### src/rtl/mult_pkg.sv
// Shared types and defaults for the sequential shift-and-add multiplier.
package mult_pkg;

    typedef enum logic [1:0] {
        IDLE,
        CALC,
        DONE
    } mult_state_t;

    localparam int DEFAULT_WIDTH = 4;

endpackage

### src/rtl/full_adder.sv
// One-bit full adder cell used to build ripple-carry adders.
module full_adder (
    input  logic a,
    input  logic b,
    input  logic cin,
    output logic s,
    output logic cout
);

    assign s    = a ^ b ^ cin;
    assign cout = (a & b) | (cin & (a ^ b));

endmodule

### src/rtl/ripple_add.sv
// Combinational WIDTH-bit ripple-carry adder built from full_adder cells.
module ripple_add #(
    parameter int WIDTH = 4
) (
    input  logic [WIDTH-1:0] a,
    input  logic [WIDTH-1:0] b,
    output logic [WIDTH-1:0] sum,
    output logic             cout
);

    logic [WIDTH:0] carry;

    assign carry[0] = 1'b0;

    for (genvar i = 0; i < WIDTH; i++) begin : g_bit
        full_adder u_fa (
            .a   (a[i]),
            .b   (b[i]),
            .cin (carry[i]),
            .s   (sum[i]),
            .cout(carry[i+1])
        );
    end

    assign cout = carry[WIDTH];

endmodule

### src/rtl/seq_shift_add_mult.sv
// Sequential shift-and-add multiplier with start/busy/done handshake, WIDTH+1 cycle latency.
// Define SEQ_MULT_SIGNED_EN to treat x and y as two's complement (sign-magnitude around the unsigned core).
module seq_shift_add_mult
    import mult_pkg::*;
#(
    parameter int WIDTH = DEFAULT_WIDTH
) (
    input  logic               clk,
    input  logic               rst,
    input  logic               start,
    input  logic [WIDTH-1:0]   x,
    input  logic [WIDTH-1:0]   y,
    output logic               busy,
    output logic               done,
    output logic [2*WIDTH-1:0] p
);

    localparam int CNT_W = $clog2(WIDTH + 1);
    localparam logic [CNT_W-1:0] CNT_LAST = CNT_W'(WIDTH - 1);

    mult_state_t        state;
    logic [WIDTH-1:0]   mcand;
    logic [WIDTH-1:0]   mplier;
    logic [WIDTH-1:0]   acc_hi;
    logic [WIDTH-1:0]   acc_lo;
    logic [CNT_W-1:0]   cnt;
    logic [WIDTH-1:0]   addend;
    logic [WIDTH-1:0]   add_sum;
    logic               add_cout;
    logic [WIDTH-1:0]   x_mag;
    logic [WIDTH-1:0]   y_mag;
    logic [2*WIDTH-1:0] result;
    logic               accept;

`ifdef SEQ_MULT_SIGNED_EN
    logic neg;

    // -x of the most negative value wraps to itself, which read unsigned is exactly its magnitude.
    assign x_mag  = x[WIDTH-1] ? -x : x;
    assign y_mag  = y[WIDTH-1] ? -y : y;
    assign result = neg ? -{acc_hi, acc_lo} : {acc_hi, acc_lo};
`else
    assign x_mag  = x;
    assign y_mag  = y;
    assign result = {acc_hi, acc_lo};
`endif

    assign addend = mplier[0] ? mcand : '0;
    assign accept = start && (state == IDLE || state == DONE);

    ripple_add #(.WIDTH(WIDTH)) u_add (
        .a   (acc_hi),
        .b   (addend),
        .sum (add_sum),
        .cout(add_cout)
    );

    always_ff @(posedge clk) begin
        if (rst) begin
            state  <= IDLE;
            busy   <= 1'b0;
            done   <= 1'b0;
            p      <= '0;
            mcand  <= '0;
            mplier <= '0;
            acc_hi <= '0;
            acc_lo <= '0;
            cnt    <= '0;
`ifdef SEQ_MULT_SIGNED_EN
            neg    <= 1'b0;
`endif
        end else begin
            done <= 1'b0;
            case (state)
                IDLE: ;
                CALC: begin
                    // {carry, sum, acc_lo} shifted right by one; the low half collects finished product bits.
                    acc_hi <= {add_cout, add_sum[WIDTH-1:1]};
                    acc_lo <= {add_sum[0], acc_lo[WIDTH-1:1]};
                    mplier <= mplier >> 1;
                    cnt    <= cnt + 1'b1;
                    if (cnt == CNT_LAST) begin
                        state <= DONE;
                        busy  <= 1'b0;
                    end
                end
                DONE: begin
                    p     <= result;
                    done  <= 1'b1;
                    state <= IDLE;
                end
                default: state <= IDLE;
            endcase

            // NOTE: non-blocking updates mean this later assignment wins over the case above,
            // so a start seen in DONE both publishes p and launches the next multiply on the same edge.
            if (accept) begin
                state  <= CALC;
                busy   <= 1'b1;
                mcand  <= x_mag;
                mplier <= y_mag;
                acc_hi <= '0;
                acc_lo <= '0;
                cnt    <= '0;
`ifdef SEQ_MULT_SIGNED_EN
                neg    <= x[WIDTH-1] ^ y[WIDTH-1];
`endif
            end
        end
    end

endmodule

### config.mk
export PLATFORM = asap7
export DESIGN_NAME = seq_shift_add_mult
export DESIGN_NICKNAME = d
export VERILOG_FILES = /design/src/rtl/mult_pkg.sv /design/src/rtl/full_adder.sv /design/src/rtl/ripple_add.sv /design/src/rtl/seq_shift_add_mult.sv
export SDC_FILE = /design/constraint.sdc
export NUM_CORES = 1
export LEC_CHECK = 0
export BUFFER_PORTS_ARGS = -buffer_cell BUFx4_ASAP7_75t_R
export CAP_MARGIN = 30
export CORE_ASPECT_RATIO = 0.9
export CORE_MARGIN = 0.5
export CORE_UTILIZATION = 30
export CORNER = TC
export DETAILED_ROUTE_END_ITERATION = 8
export PLACE_DENSITY_LB_ADDON = 0.1
export SLEW_MARGIN = 20
export SYNTH_ARGS = -nofsm -noshare
export SYNTH_HDL_FRONTEND = slang
export SYNTH_HIERARCHICAL = 1
export SYNTH_MINIMUM_KEEP_SIZE = 0
export SYNTH_SLANG_ARGS = --single-unit
### constraint.sdc
# times in ps, capacitances in fF
create_clock -name clk -period 850 [get_ports clk]
set_input_delay 127.5 -clock clk [delete_from_list [all_inputs] [get_ports clk]]
set_output_delay 127.5 -clock clk [all_outputs]
set_load 10 [all_outputs]
Word level (Yosys, flattened, before mapping). Index checks and enable logic that the tools add are counted.

Register bits: 31. Bits in latches: 0. Memory bits (writable): 0. ROM bits: 0. Input port bits: 11. Output and inout bits: 10. Memories: 0.

$add $sub $neg: 1. Multiply operators: 0. Div/mod/pow operators: 0. $lt $le $gt $ge: 0. Eq/ne operators: 6. Shift operators: 0. Mux-type cells: 10. Bitwise gates (word level): 18. Reduce and logical (&&, ||, !) cells: 9.

Operators with widths (number): $mux W4 (3); $and A1 B1 Y1 (7); $xor A1 B1 Y1 (7); $reduce_and A2 Y1 (3); $mux W1 (5); $ne A2 B2 Y1 const B (2); $pmux W2 S2 (1); $reduce_bool A2 Y1 (2); $add A3 B1 Y3 const B (1); $eq A3 B2 Y1 const B (1); $ne A3 B3 Y1 const B (1); $or A1 B1 Y1 (3); $eq A2 B1 Y1 const B (1); $eq A2 B2 Y1 const B (1); $logic_not A2 Y1 (1); $mux W2 (1); $reduce_or A2 Y1 (1); $logic_and A1 B1 Y1 (1); $logic_or A1 B1 Y1 (1); $not A1 Y1 (1).

Logic depth before layout (Yosys ltp). Gate-level depths: netlist (run 1).

Word-level depth: 8. Depth in mapped cells: 12. Depth with buffers taken out: 11.

Modules after synthesis. The synthesis (run 1) kept the hierarchy.

Modules (own cells, without submodules): seq_shift_add_mult (instances 1, cells each 149, area each 19.800 um^2, sequential area each 9.040 um^2); full_adder (instances 4, cells each 3, area each 0.350 um^2, sequential area each 0.000 um^2); ripple_add (instances 1, cells each 1, area each 0.044 um^2, sequential area each 0.000 um^2).

Least setup slack after synthesis (run 1). Ideal clock, no wire load.

Path type: register to register. Start point: register mplier[0]. End point: register acc_hi[2]. Library setup time: 6.8 ps. Arrival time: 348.0 ps. Data required time: 843.2 ps. Slack: 495.2 ps. Cell stages (with the launch flop): 13. Cell sequence: DFFHQNx1 > BUFx2 > NOR2x1 > FAx1 > INVx3 > FAx1 > INVx3 > FAx1 > INVx3 > FAx1 > INVx3 > OR3x1 > OA211x2.

Longest elaborated chain between the ends: 7.

RTL lines: start, declared (line seq_shift_add_mult.sv:23) `logic [WIDTH-1:0] mplier;`; start signal, assigned (line seq_shift_add_mult.sv:80) `mplier <= mplier >> 1;`; start signal, assigned (line seq_shift_add_mult.sv:101) `mplier <= y_mag;`; $mux W4 (line seq_shift_add_mult.sv:48) `assign addend = mplier[0] ? mcand : '0;`; via addend[0] (line seq_shift_add_mult.sv:27) `logic [WIDTH-1:0] addend;`; $and A1 B1 Y1 (line full_adder.sv:11) `assign cout = (a & b) | (cin & (a ^ b));`; via u_add.carry[1] (line ripple_add.sv:11) `logic [WIDTH:0] carry;`; $and A1 B1 Y1 (line full_adder.sv:11); $or A1 B1 Y1 (line full_adder.sv:11); via u_add.carry[2] (line ripple_add.sv:11); $and A1 B1 Y1 (line full_adder.sv:11); $or A1 B1 Y1 (line full_adder.sv:11); via u_add.carry[3] (line ripple_add.sv:11); $xor A1 B1 Y1 (line full_adder.sv:10) `assign s = a ^ b ^ cin;`; via add_sum[3] (line seq_shift_add_mult.sv:28) `logic [WIDTH-1:0] add_sum;`; end signal, assigned (line seq_shift_add_mult.sv:78) `acc_hi <= {add_cout, add_sum[WIDTH-1:1]};`; end, declared (line seq_shift_add_mult.sv:24) `logic [WIDTH-1:0] acc_hi;`.

The timed path passes the listed nets, and every way through them passes these cells. A chain may end at the register's enable or synchronous reset.

Worst setup path after layout (run 1). Ends and elaborated chain as after synthesis.

==> tab_implementation.tex, run 1 <==
\begin{tabular}{lr}
\hline
Metric & Value \\
\hline
\multicolumn{2}{l}{\textbf{Die}} \\
Die extent in y & 8.98 um \\
Initial Utilization & 30.8\% \\
Placeable Area & 68.9 um2 \\
Row count & 29 \\
Die Wd & 9.87 um \\
Count of pins on the block boundary & 21 \\
Area enclosed by the die boundary & 88.7 um2 \\
\multicolumn{2}{l}{\textbf{Drt}} \\
Routed vias & 1,320 \\
Routed WL & 329 um \\
Post-route DRC violation count & 0 \\
Via-per-instance ratio & 5.59 \\
DRT Pass-1 Iters & 2 \\
Drt wl/cell & 1.39 um \\
ANT nets after route & 0 \\
Iteration-0 DRC Markers & 13 \\
\multicolumn{2}{l}{\textbf{CTS}} \\
Hold\_buf cts & 0 \\
Root Driver & BUFx2 \\
Clock tree from TritonCTS & built \\
Number of buffers between clock root and the deepest sink & 2 \\
CTS resizes & 0 \\
Depth of the CTS H-tree & 2 \\
Clock insertion delay at the later pin of the skew report & 51 ps \\
Setup fix buffers added after clock tree synthesis & 0 \\
Clock transition at path regs & 32 ps \\
Clock net sink count & 31 \\
Number of CTS-inserted buffers & 5 \\
\multicolumn{2}{l}{\textbf{Synthesis}} \\
Top\_reg\_cell synth & DFFHQNx1 \\
Share of the synthesized area in the top cell type & 42.6\% \\
Top cells by area in the synthesized netlist & DFFHQNx1, OA211x2, AO21x1 \\
Warning count from the yosys run & 37 \\
Count of different cell masters after synthesis & 28 \\
Number of synthesized register bits & 31 \\
Yosys top cell by area & DFFHQNx1 \\
Commonest cells in the netlist & DFFHQNx1, INVx1, OA211x2 \\
Share of synthesized registers carrying an async set or reset & 0\% \\
Cell area after technology mapping & 21.2 um2 \\
Sequential area share after synthesis & 42.6\% \\
Most used standard cell by instance count after synthesis & DFFHQNx1 \\
Cell count after synthesis & 162 \\
Mean area per synthesized cell & 0.131 um2 \\
Number of nets produced by synthesis & 177 \\
\multicolumn{2}{l}{\textbf{Global routing}} \\
Overall Global Routing Usage & 5.04\% \\
Wire length of the first global-routing pass & 553 um \\
Largest net degree at the start of global routing & 27 \\
Total global routing overflow & 0 \\
Number of global-route vias before repair & 1,249 \\
\multicolumn{2}{l}{\textbf{Power and ir drop}} \\
Worst vdd rail ir drop & 0.890 mV \\
Power Dens Cells & 3580 nW/um2 \\
Leak pwr & 0.0223 uW \\
\multicolumn{2}{l}{\textbf{Placement}} \\
Gpl congestion & 0.493 \\
Count of buffers inserted at the top-level ports & 20 \\
Half-perimeter wire length of the detailed placement result & 234 um \\
Post-placement setup slack & 478 ps \\
Number of instances in the placed design & 229 \\
\multicolumn{2}{l}{\textbf{Timing}} \\
Fin Setup TNS & 0 ps \\
Relative slew slack & 36.4\% \\
\# setup viols final & 0 \\
Slew at the pin closest to its max-slew limit & 204 ps \\
Worst setup skew after layout & 5.76 ps \\
Final period demand of the worst path & 372 ps \\
FMAX & 2.69 GHz \\
Final worst-path cycle share & 43.8\% \\
Unrepaired setup endpoints after global routing & no \\
Number of max-slew violations in the final report & 0 \\
Hold violation total from the final report & 0 \\
Post-route worst setup slack & 478 ps \\
\multicolumn{2}{l}{\textbf{Min path}} \\
Hold\_sp & busy\$\_SDFFE\_PP0P\_ \\
Worst hold endpoint & busy\$\_SDFFE\_PP0P\_ \\
Number of cells traversed by the worst hold path & 1 \\
Class of the most critical hold timing path & reg -> reg \\
\multicolumn{2}{l}{\textbf{Cells and area}} \\
Layout net count & 193 \\
Non-filler instance count after layout & 236 \\
Antenna diode instance count & 0 \\
Fraction of layout cells with a size suffix above 1 & 40.4\% \\
Synth-to-Final Area Change & 15.3\% \\
Share of the core filled with cells & 35.5\% \\
\multicolumn{2}{l}{\textbf{Run}} \\
Max Cap Violations & 0 \\
\multicolumn{2}{l}{\textbf{Worst setup path}} \\
Startpoint of the worst register-to-register path & mplier[0]\$\_SDFFE\_PP0P\_ \\
Register-to-Register Path Depth & 11 \\
Critical path capture point type & flip-flop \\
Startpoint kind of the worst setup timing path & flip-flop \\
Setup CP Type & reg -> reg \\
Terminus of the critical flop-to-flop path & acc\_hi[2]\$\_SDFFE\_PP0P\_ \\
Highest fanout seen on the critical path & 5 \\
CP Data Arrival Time & 419 ps \\
Flop2flop setup slack & 478 ps \\
Req. time, crit path & 897 ps \\
\multicolumn{2}{l}{\textbf{Run status}} \\
Outcome & finished clean \\
\hline
\end{tabular}
==> critical path, cell delays in order, from the launching register on <==
cell	delay (ps)
DFFHQNx1	78
NOR2x1	29
FAx1	37
INVx3	12
FAx1	30
INVx3	12
FAx1	30
INVx3	12
FAx1	57
INVx3	10
OR3x1	26
OA211x2	36
==> how the worst max path moves through the flow <==
stage | to | start | cells past startpoint
floorplan | acc_hi[2]$_SDFFE_PP0P_ | mplier[0]$_SDFFE_PP0P_ | 12
detailed placement | acc_hi[2]$_SDFFE_PP0P_ | mplier[0]$_SDFFE_PP0P_ | 11
CTS | acc_hi[2]$_SDFFE_PP0P_ | mplier[0]$_SDFFE_PP0P_ | 11
finish | acc_hi[2]$_SDFFE_PP0P_ | mplier[0]$_SDFFE_PP0P_ | 11
global route | acc_hi[2]$_SDFFE_PP0P_ | mplier[0]$_SDFFE_PP0P_ | 11
global placement | acc_hi[2]$_SDFFE_PP0P_ | mplier[0]$_SDFFE_PP0P_ | 11
==> kinds of logic after synthesis <==
logic type / count (synthesis) / synth area share (%)
AO/OA/AOI/OAI: 46 / 24.6
buffers and inverters: 46 / 14.0
AND/OR/NAND/NOR: 34 / 14.8
flip-flops: 31 / 42.6
adder cells (fa/ha/maj): 4 / 3.84
other: 1 / 0.206
==> state kept, by name (all words and copies together), names as in the netlist <==
signal / cells
p: 8
cnt: 3
mplier: 4
done: 1
acc_lo: 4
acc_hi: 4
busy: 1
state: 2
mcand: 4
==> layer usage <==
metal	vias up	part of all wire, %	GRT usage [%]	wire, um
M7	-	0	0	0
M3	47	47	9.79	153
M1	554	-	-	-
M2	710	43	10.7	143
M4	9	7.6	2.57	25
M5	0	2.1	1.48	7
M6	0	0	0	0
==> where the power goes <==
group          leakage (uW)  switching (uW)  internal [uW]  total (uW)
logic                0.0147            6.05           6.50        12.6
registers           0.00689            2.17           45.5        47.7
clock network      0.000784            14.4           13.0        27.5
total                0.0223            22.6           65.0        87.7
==> through the flow <==
| stage | hold WS [ps] | total power [uW] | cell area (um2) |
|---|---|---|---|
| 6_report | 58.2 | 87.7 | 24.5 |
| 5_1_grt | 60.9 | 90.4 | 24.5 |
| 4_1_cts | 58.5 | 88.6 | 24.5 |
| 3_5_place_dp | 58.9 | 62.2 | 23.8 |
| 3_3_place_gp | 58.0 | 62.2 | 23.8 |
| 2_1_floorplan | 55.8 | 61.1 | 21.2 |
==> cell type report <==
cell class / count / area (um2)
Fill cell: 359 / 44.4
Inverter: 35 / 1.81
Tap cell: 58 / 1.69
Timing Repair Buffer: 20 / 2.04
Tie cell: 1 / 0.0437
Clock buffer: 7 / 0.685
Sequential cell: 31 / 9.04
Multi-Input combinational cell: 84 / 9.19
==> placed cells by master (no fill, tap or decap), drive strengths merged <==
cell type  count
AOI211         2
OA21           2
TIELO          1
NAND2          7
FA             4
AO32           3
OR2            1
AO31           1
NOR2           4
BUF           27
INV           35
OA211         21
AND5           1
OA31           1
DFFHQN        31
AND3           5
OR3            9
AO21          15
OAI21          1
AND2           7
Power figures use the tool's default switching activity.
==> inputs of run 2 (changes only) <==
--- a/config.mk
+++ b/config.mk
@@ -5,6 +5,7 @@
 export SDC_FILE = /design/constraint.sdc
 export NUM_CORES = 1
 export LEC_CHECK = 0
+export ABC_AREA = 1
 export BUFFER_PORTS_ARGS = -buffer_cell BUFx4_ASAP7_75t_R
 export CAP_MARGIN = 30
 export CORE_ASPECT_RATIO = 0.9
==> constraint.sdc (replaced) <==
# times in ps, capacitances in fF
create_clock -name clk -period 350 [get_ports clk]
set_input_delay 52.5 -clock clk [delete_from_list [all_inputs] [get_ports clk]]
set_output_delay 52.5 -clock clk [all_outputs]
set_load 10 [all_outputs]
==> run 2 against run 1 <==
Compared with the run above:
- total power grew 140%
- wire length shrank 6.1%
- hold slack lost 30 ps
==> tab_implementation.tex, run 2 <==
\begin{tabular}{lr}
\hline
Metric & Value \\
\hline
\multicolumn{2}{l}{\textbf{Run status}} \\
Outcome & finished clean \\
\multicolumn{2}{l}{\textbf{Worst setup path}} \\
Startpoint kind of the worst setup timing path & flip-flop \\
Count of buffer and inverter cells on the critical path & 4 \\
Setup CP Type & reg -> reg \\
Highest fanout seen on the critical path & 2 \\
Flop2flop setup slack & 18 ps \\
Slowest Stage Delay on Critical Path & 63 ps \\
Critical path capture point type & flip-flop \\
CP Data Arrival Time & 367 ps \\
Terminus of the critical flop-to-flop path & acc\_hi[2]\$\_SDFFE\_PP0P\_ \\
Critical Path, Cell by Cell & NOR2x1 > FAx1 > INVx3 > FAx1 > INVx3 > FAx1 > INVx3 > FAx1 > INVx3 > NOR2x1 > AOI211x1 \\
Cell at the slowest stage of the critical path & FAx1 \\
Cell type group with the largest total delay on the critical path & adder cells \\
Startpoint of the worst register-to-register path & mplier[0]\$\_SDFFE\_PP0P\_ \\
Req. time, crit path & 385 ps \\
Register-to-Register Path Depth & 11 \\
\multicolumn{2}{l}{\textbf{Cells and area}} \\
Number of fill cells in the layout & 354 \\
Flip-flop count of the largest register, all copies and words added & 8 \\
Antenna diode instance count & 0 \\
Most common cell after layout, fill and taps aside & DFFHQNx1 \\
Register containing the most flip-flops in the final layout & p \\
Commonest cells after routing, fill and taps aside & DFFHQNx1, INVx1, NOR2x1, BUFx4, AOI21x1 \\
Fraction of layout cells with a size suffix above 1 & 27.7\% \\
Layout net count & 202 \\
Non-filler instance count after layout & 248 \\
Share of the core filled with cells & 35.9\% \\
Layout Cell Area excl Fill & 26.1 um2 \\
Synth-to-Final Area Change & 17.7\% \\
\multicolumn{2}{l}{\textbf{Synthesis}} \\
Number of nets produced by synthesis & 178 \\
Count of different cell masters after synthesis & 24 \\
Top\_reg\_cell synth & DFFHQNx1 \\
Share of the synthesized area in the top cell type & 40.8\% \\
Mean area per synthesized cell & 0.136 um2 \\
Most used standard cell by instance count after synthesis & DFFHQNx1 \\
Cell area after technology mapping & 22.1 um2 \\
Warning count from the yosys run & 37 \\
Number of synthesized register bits & 31 \\
Yosys top cell by area & DFFHQNx1 \\
Cell count after synthesis & 163 \\
Sequential area share after synthesis & 40.8\% \\
Top cells by area in the synthesized netlist & DFFHQNx1, AOI21x1, NOR2x1 \\
Share of synthesized registers carrying an async set or reset & 0\% \\
Commonest cells in the netlist & DFFHQNx1, INVx1, NOR2x1 \\
\multicolumn{2}{l}{\textbf{CTS}} \\
Root Driver & BUFx2 \\
Depth of the CTS H-tree & 2 \\
Clock insertion delay at the later pin of the skew report & 50 ps \\
Number of buffers between clock root and the deepest sink & 2 \\
Clock transition at path regs & 28 ps \\
Clock net sink count & 31 \\
Clock tree from TritonCTS & built \\
CTS resizes & 0 \\
Number of CTS-inserted buffers & 5 \\
\multicolumn{2}{l}{\textbf{Die}} \\
Die Wd & 10.1 um \\
Row count & 30 \\
Placeable Area & 72.6 um2 \\
Count of pins on the block boundary & 21 \\
Die extent in y & 9.15 um \\
Initial Utilization & 30.5\% \\
Area enclosed by the die boundary & 92.0 um2 \\
\multicolumn{2}{l}{\textbf{Placement}} \\
Post-placement setup slack & 14.4 ps \\
Half-perimeter wire length of the detailed placement result & 240 um \\
Gpl congestion & 0.483 \\
Number of instances in the placed design & 239 \\
Placed Area & 25.3 um2 \\
Count of buffers inserted at the top-level ports & 20 \\
\multicolumn{2}{l}{\textbf{Drt}} \\
Drt wl/cell & 1.25 um \\
Routed vias & 1,295 \\
Iteration-0 DRC Markers & 16 \\
ANT nets after route & 0 \\
Wire length on M2 & 139 um \\
Via-per-instance ratio & 5.22 \\
Routed WL & 309 um \\
DRT Pass-1 Iters & 2 \\
Wire length on M3 & 143 um \\
Post-route DRC violation count & 0 \\
M4 Routed Length & 18 um \\
\multicolumn{2}{l}{\textbf{Min path}} \\
Hold\_sp & y[3] \\
Number of cells traversed by the worst hold path & 3 \\
Class of the most critical hold timing path & in -> reg \\
Worst hold endpoint & mplier[3]\$\_SDFFE\_PP0P\_ \\
\multicolumn{2}{l}{\textbf{Power and ir drop}} \\
Switching part of the total power & 28.6\% \\
Leak pwr & 0.0215 uW \\
Share of total power in the clock network & 29.3\% \\
Total internal power & 152 uW \\
Proportion of power drawn by combinational gates & 16.3\% \\
Power share of the sequential group & 54.4\% \\
Worst vdd rail ir drop & 1.44 mV \\
Sw Pwr & 60.9 uW \\
Power Dens Cells & 8160 nW/um2 \\
\multicolumn{2}{l}{\textbf{Timing}} \\
Relative slew slack & 63.1\% \\
Final worst-path cycle share & 94.9\% \\
FMAX & 3.01 GHz \\
\# setup viols final & 0 \\
Worst setup skew after layout & 4.06 ps \\
Final period demand of the worst path & 332 ps \\
Post-route worst setup slack & 18.0 ps \\
Fin Setup TNS & 0 ps \\
Hold violation total from the final report & 0 \\
Slew at the pin closest to its max-slew limit & 118 ps \\
Unrepaired setup endpoints after global routing & no \\
Number of max-slew violations in the final report & 0 \\
\multicolumn{2}{l}{\textbf{Global routing}} \\
Number of global-route vias before repair & 1,282 \\
Largest net degree at the start of global routing & 22 \\
Total global routing overflow & 0 \\
Wire length of the first global-routing pass & 542 um \\
Overall Global Routing Usage & 4.64\% \\
\multicolumn{2}{l}{\textbf{Run}} \\
Max Cap Violations & 0 \\
\hline
\end{tabular}
run 2: cell types whose count changed after synthesis, sizes merged, moves of 3 or more:
cell	delta
OA211	-21
OAI21	+4
AOI21	+19
NAND2	+3
AND2	-6
BUF	-5
AO21	-5
AOI211	+7
OR3	-9
AO32	-3
NOR2	+17
run 2: worst max-delay path by stage:
| stage | from | endpoint | slack, ps | cells after the start |
|---|---|---|---|---|
| 5_1_grt | mplier[0]$_SDFFE_PP0P_ | acc_hi[2]$_SDFFE_PP0P_ | 3 | 11 |
| 3_5_place_dp | mcand[0]$_SDFFE_PP0P_ | acc_hi[2]$_SDFFE_PP0P_ | 14 | 11 |
| 3_3_place_gp | mcand[0]$_SDFFE_PP0P_ | acc_hi[2]$_SDFFE_PP0P_ | 21 | 11 |
| 6_report | mplier[0]$_SDFFE_PP0P_ | acc_hi[2]$_SDFFE_PP0P_ | 18 | 11 |
| 4_1_cts | mcand[0]$_SDFFE_PP0P_ | acc_hi[2]$_SDFFE_PP0P_ | 10 | 11 |
| 2_1_floorplan | mplier[0]$_SDFFE_PP0P_ | acc_hi[2]$_SDFFE_PP0P_ | 8 | 11 |
run 2: kinds of logic after synthesis:
group / Yosys count / synth area share (%)
flops: 31 / 40.8
fa+ha+maj: 4 / 3.69
simple gates: 39 / 17.7
buf+inv: 41 / 12.1
other cells: 1 / 0.198
compound gates: 47 / 25.6
run 2: worst register-to-register path, stage by stage (launching register included):
cell and delay, ps:
DFFHQNx1 60, NOR2x1 19, FAx1 32, INVx3 12, FAx1 30, INVx3 12, FAx1 30, INVx3 13
FAx1 63, INVx3 14, NOR2x1 14, AOI211x1 19
run 2: final cells by class:
class                      instances  area (um2)  area share, %
clock buffer                       8       0.671           2.57
inverter                          35        1.87           7.16
multi-input combinational         90        10.4           39.8
sequential                        31        9.04           34.7
tap                               60        1.75           6.72
tie                                1      0.0437          0.168
timing repair buffer              23        2.30           8.84
run 2: stage by stage:
step,hold WS [ps],total power (uW)
after floorplan,53.5,151
after global placement,55.8,155
after detailed placement,55.3,155
after CTS,26.4,214
after global routing,25.4,220
final,27.7,213
run 2: power by group through the flow:
stage                     registers, uW  clock network (uW)  logic [uW]
after floorplan                     119                   0        31.6
after global placement              120                   0        34.6
after detailed placement            120                   0        34.8
after CTS                           116                63.6        34.9
after global routing                116                67.1        36.6
final                               116                62.3        34.7
run 2: routing by layer:
metal	global-route usage, %	vias up	share of wire [%]
M1	-	549	-
M2	10.9	692	45
M3	8.33	38	46
M4	1.89	16	5.8
M5	1.68	0	2.6
M6	0	0	0
M7	0	-	0
run 2: what timing repair did:
| action | in CTS | in global routing |
|---|---|---|
| endpoints found under the setup margin | 0 | 1 |
| setup buffers | 0 | 1 |
| hold endpoints to repair | 0 | 0 |
| hold buffers | 0 | 0 |
==> inputs of run 3 (changes only) <==
==> constraint.sdc (replaced) <==
# times in ps, capacitances in fF
create_clock -name clk -period 420 [get_ports clk]
set_input_delay 63 -clock clk [delete_from_list [all_inputs] [get_ports clk]]
set_output_delay 63 -clock clk [all_outputs]
set_load 10 [all_outputs]
==> run 3 against run 2 <==
Compared with the run above:
- global-route usage up 0.12 points
- hold slack improved by 8.3 ps
- critical path type unchanged
- cell area is 0.67% lower
- critical path depth did not move
- sequential share of layout area is 0.23 points higher
- clock power down 5.5%
- first-iteration DRC count down 13%
==> tab_implementation.tex, run 3 (synthesized netlist as in run 2, its figures left out) <==
\begin{tabular}{lr}
\hline
Metric & Value \\
\hline
\multicolumn{2}{l}{\textbf{Drt}} \\
ANT nets after route & 0 \\
Wire length on M2 & 134 um \\
Routed vias & 1,257 \\
M4 Routed Length & 16 um \\
Drt wl/cell & 1.25 um \\
Routed WL & 307 um \\
DRT Pass-1 Iters & 2 \\
Post-route DRC violation count & 0 \\
Wire length on M3 & 146 um \\
Via-per-instance ratio & 5.13 \\
Iteration-0 DRC Markers & 14 \\
\multicolumn{2}{l}{\textbf{Die}} \\
Initial Utilization & 30.5\% \\
Die extent in y & 9.15 um \\
Die Wd & 10.1 um \\
Placeable Area & 72.6 um2 \\
Area enclosed by the die boundary & 92.0 um2 \\
Row count & 30 \\
Count of pins on the block boundary & 21 \\
\multicolumn{2}{l}{\textbf{Cells and area}} \\
Layout net count & 199 \\
Fraction of layout cells with a size suffix above 1 & 26.5\% \\
Register containing the most flip-flops in the final layout & p \\
Layout Cell Area excl Fill & 25.9 um2 \\
Flip-flop count of the largest register, all copies and words added & 8 \\
Non-filler instance count after layout & 245 \\
Number of fill cells in the layout & 379 \\
Commonest cells after routing, fill and taps aside & DFFHQNx1, INVx1, NOR2x1, BUFx4, AOI21x1 \\
Antenna diode instance count & 0 \\
Most common cell after layout, fill and taps aside & DFFHQNx1 \\
Synth-to-Final Area Change & 16.9\% \\
\multicolumn{2}{l}{\textbf{Placement}} \\
Count of buffers inserted at the top-level ports & 20 \\
Placed Area & 25.1 um2 \\
Number of instances in the placed design & 237 \\
Half-perimeter wire length of the detailed placement result & 236 um \\
Gpl congestion & 0.486 \\
\multicolumn{2}{l}{\textbf{Min path}} \\
Class of the most critical hold timing path & in -> reg \\
\multicolumn{2}{l}{\textbf{Timing}} \\
Unrepaired setup endpoints after global routing & no \\
Final period demand of the worst path & 359 ps \\
FMAX & 2.78 GHz \\
Relative slew slack & 63.2\% \\
Final worst-path cycle share & 85.5\% \\
Hold WS & 36.1 ps \\
Fin Setup TNS & 0 ps \\
Number of max-slew violations in the final report & 0 \\
Slew at the pin closest to its max-slew limit & 118 ps \\
Hold violation total from the final report & 0 \\
Worst setup skew after layout & 4.60 ps \\
\# setup viols final & 0 \\
\multicolumn{2}{l}{\textbf{Global routing}} \\
Number of global-route vias before repair & 1,283 \\
Largest net degree at the start of global routing & 22 \\
Overall Global Routing Usage & 4.76\% \\
Total global routing overflow & 0 \\
Wire length of the first global-routing pass & 551 um \\
\multicolumn{2}{l}{\textbf{Power and ir drop}} \\
Power Dens Cells & 7080 nW/um2 \\
Worst vdd rail ir drop & 1.51 mV \\
Leak pwr & 0.0212 uW \\
\multicolumn{2}{l}{\textbf{CTS}} \\
Clock insertion delay at the later pin of the skew report & 52 ps \\
Root Driver & BUFx2 \\
CTS resizes & 0 \\
Clock net sink count & 31 \\
Clock transition at path regs & 30 ps \\
Clock tree from TritonCTS & built \\
Depth of the CTS H-tree & 2 \\
Hold\_buf cts & 0 \\
Number of CTS-inserted buffers & 5 \\
Number of buffers between clock root and the deepest sink & 2 \\
Setup fix buffers added after clock tree synthesis & 0 \\
\multicolumn{2}{l}{\textbf{Worst setup path}} \\
CP Data Arrival Time & 395 ps \\
Req. time, crit path & 456 ps \\
Setup CP Type & reg -> reg \\
Startpoint kind of the worst setup timing path & flip-flop \\
Highest fanout seen on the critical path & 5 \\
Critical path capture point type & flip-flop \\
\multicolumn{2}{l}{\textbf{Run}} \\
Max Cap Violations & 0 \\
\multicolumn{2}{l}{\textbf{Run status}} \\
Outcome & finished clean \\
\hline
\end{tabular}
==> run 3: cell count changes in the layout (fill, tap and decap cells not counted), sizes merged <==
cell,before,now
BUF,31,27
INV,35,36
==> run 3: power by group <==
part / switching [uW] / internal, uW / leakage, uW
Clock: 31.6 / 27.3 / 0.000861
Sequential: 4.78 / 92.0 / 0.00689
Combinational: 16.9 / 10.6 / 0.0135
Total: 53.2 / 130 / 0.0212
==> run 3: through the flow <==
stage	utilization [%]	setup slack, ps	power [uW]
2_1_floorplan	-	78.3	126
3_3_place_gp	34.6	68.3	128
3_5_place_dp	34.6	62.4	129
4_1_cts	35.6	57.4	185
5_1_grt	35.6	44.4	189
6_report	35.6	60.9	183
==> run 3: cell type report <==
type | instances | area, um2 | area share [%]
multi-input combinational | 90 | 10.4 | 40.1
sequential | 31 | 9.04 | 34.9
timing repair buffer | 20 | 2.04 | 7.89
inverter | 35 | 1.87 | 7.21
tap | 60 | 1.75 | 6.76
clock buffer | 7 | 0.685 | 2.65
clock inverter | 1 | 0.0729 | 0.282
tie | 1 | 0.0437 | 0.169
==> run 3: final timing paths <==
check / startpoint / endpoint / slack [ps] / cells after the start
min: y[3] / mplier[3]$_SDFFE_PP0P_ / 36 / 3
max reg2reg: mplier[0]$_SDFFE_PP0P_ / acc_hi[2]$_SDFFE_PP0P_ / 61 / 11
min reg2reg: acc_lo[0]$_SDFFE_PP0P_ / p[0]$_SDFFE_PP0P_ / 50 / 1
max: mplier[0]$_SDFFE_PP0P_ / acc_hi[2]$_SDFFE_PP0P_ / 61 / 11
==> run 3: metal layers <==
| layer | part of all wire (%) | global-route usage, % |
|---|---|---|
| M5 | 3.3 | 1.77 |
| M2 | 44 | 10.4 |
| M4 | 5.2 | 1.98 |
| M3 | 48 | 9.14 |
| M7 | 0 | 0 |
| M6 | 0 | 0 |
==> run 3: critical path: stages, from the launching register on <==
cell and delay [ps]:
DFFHQNx1 76, NOR2x1 28, FAx1 37, INVx3 12, FAx1 30, INVx3 12, FAx1 30, INVx3 12
FAx1 60, INVx3 13, NOR2x1 14, AOI211x1 18
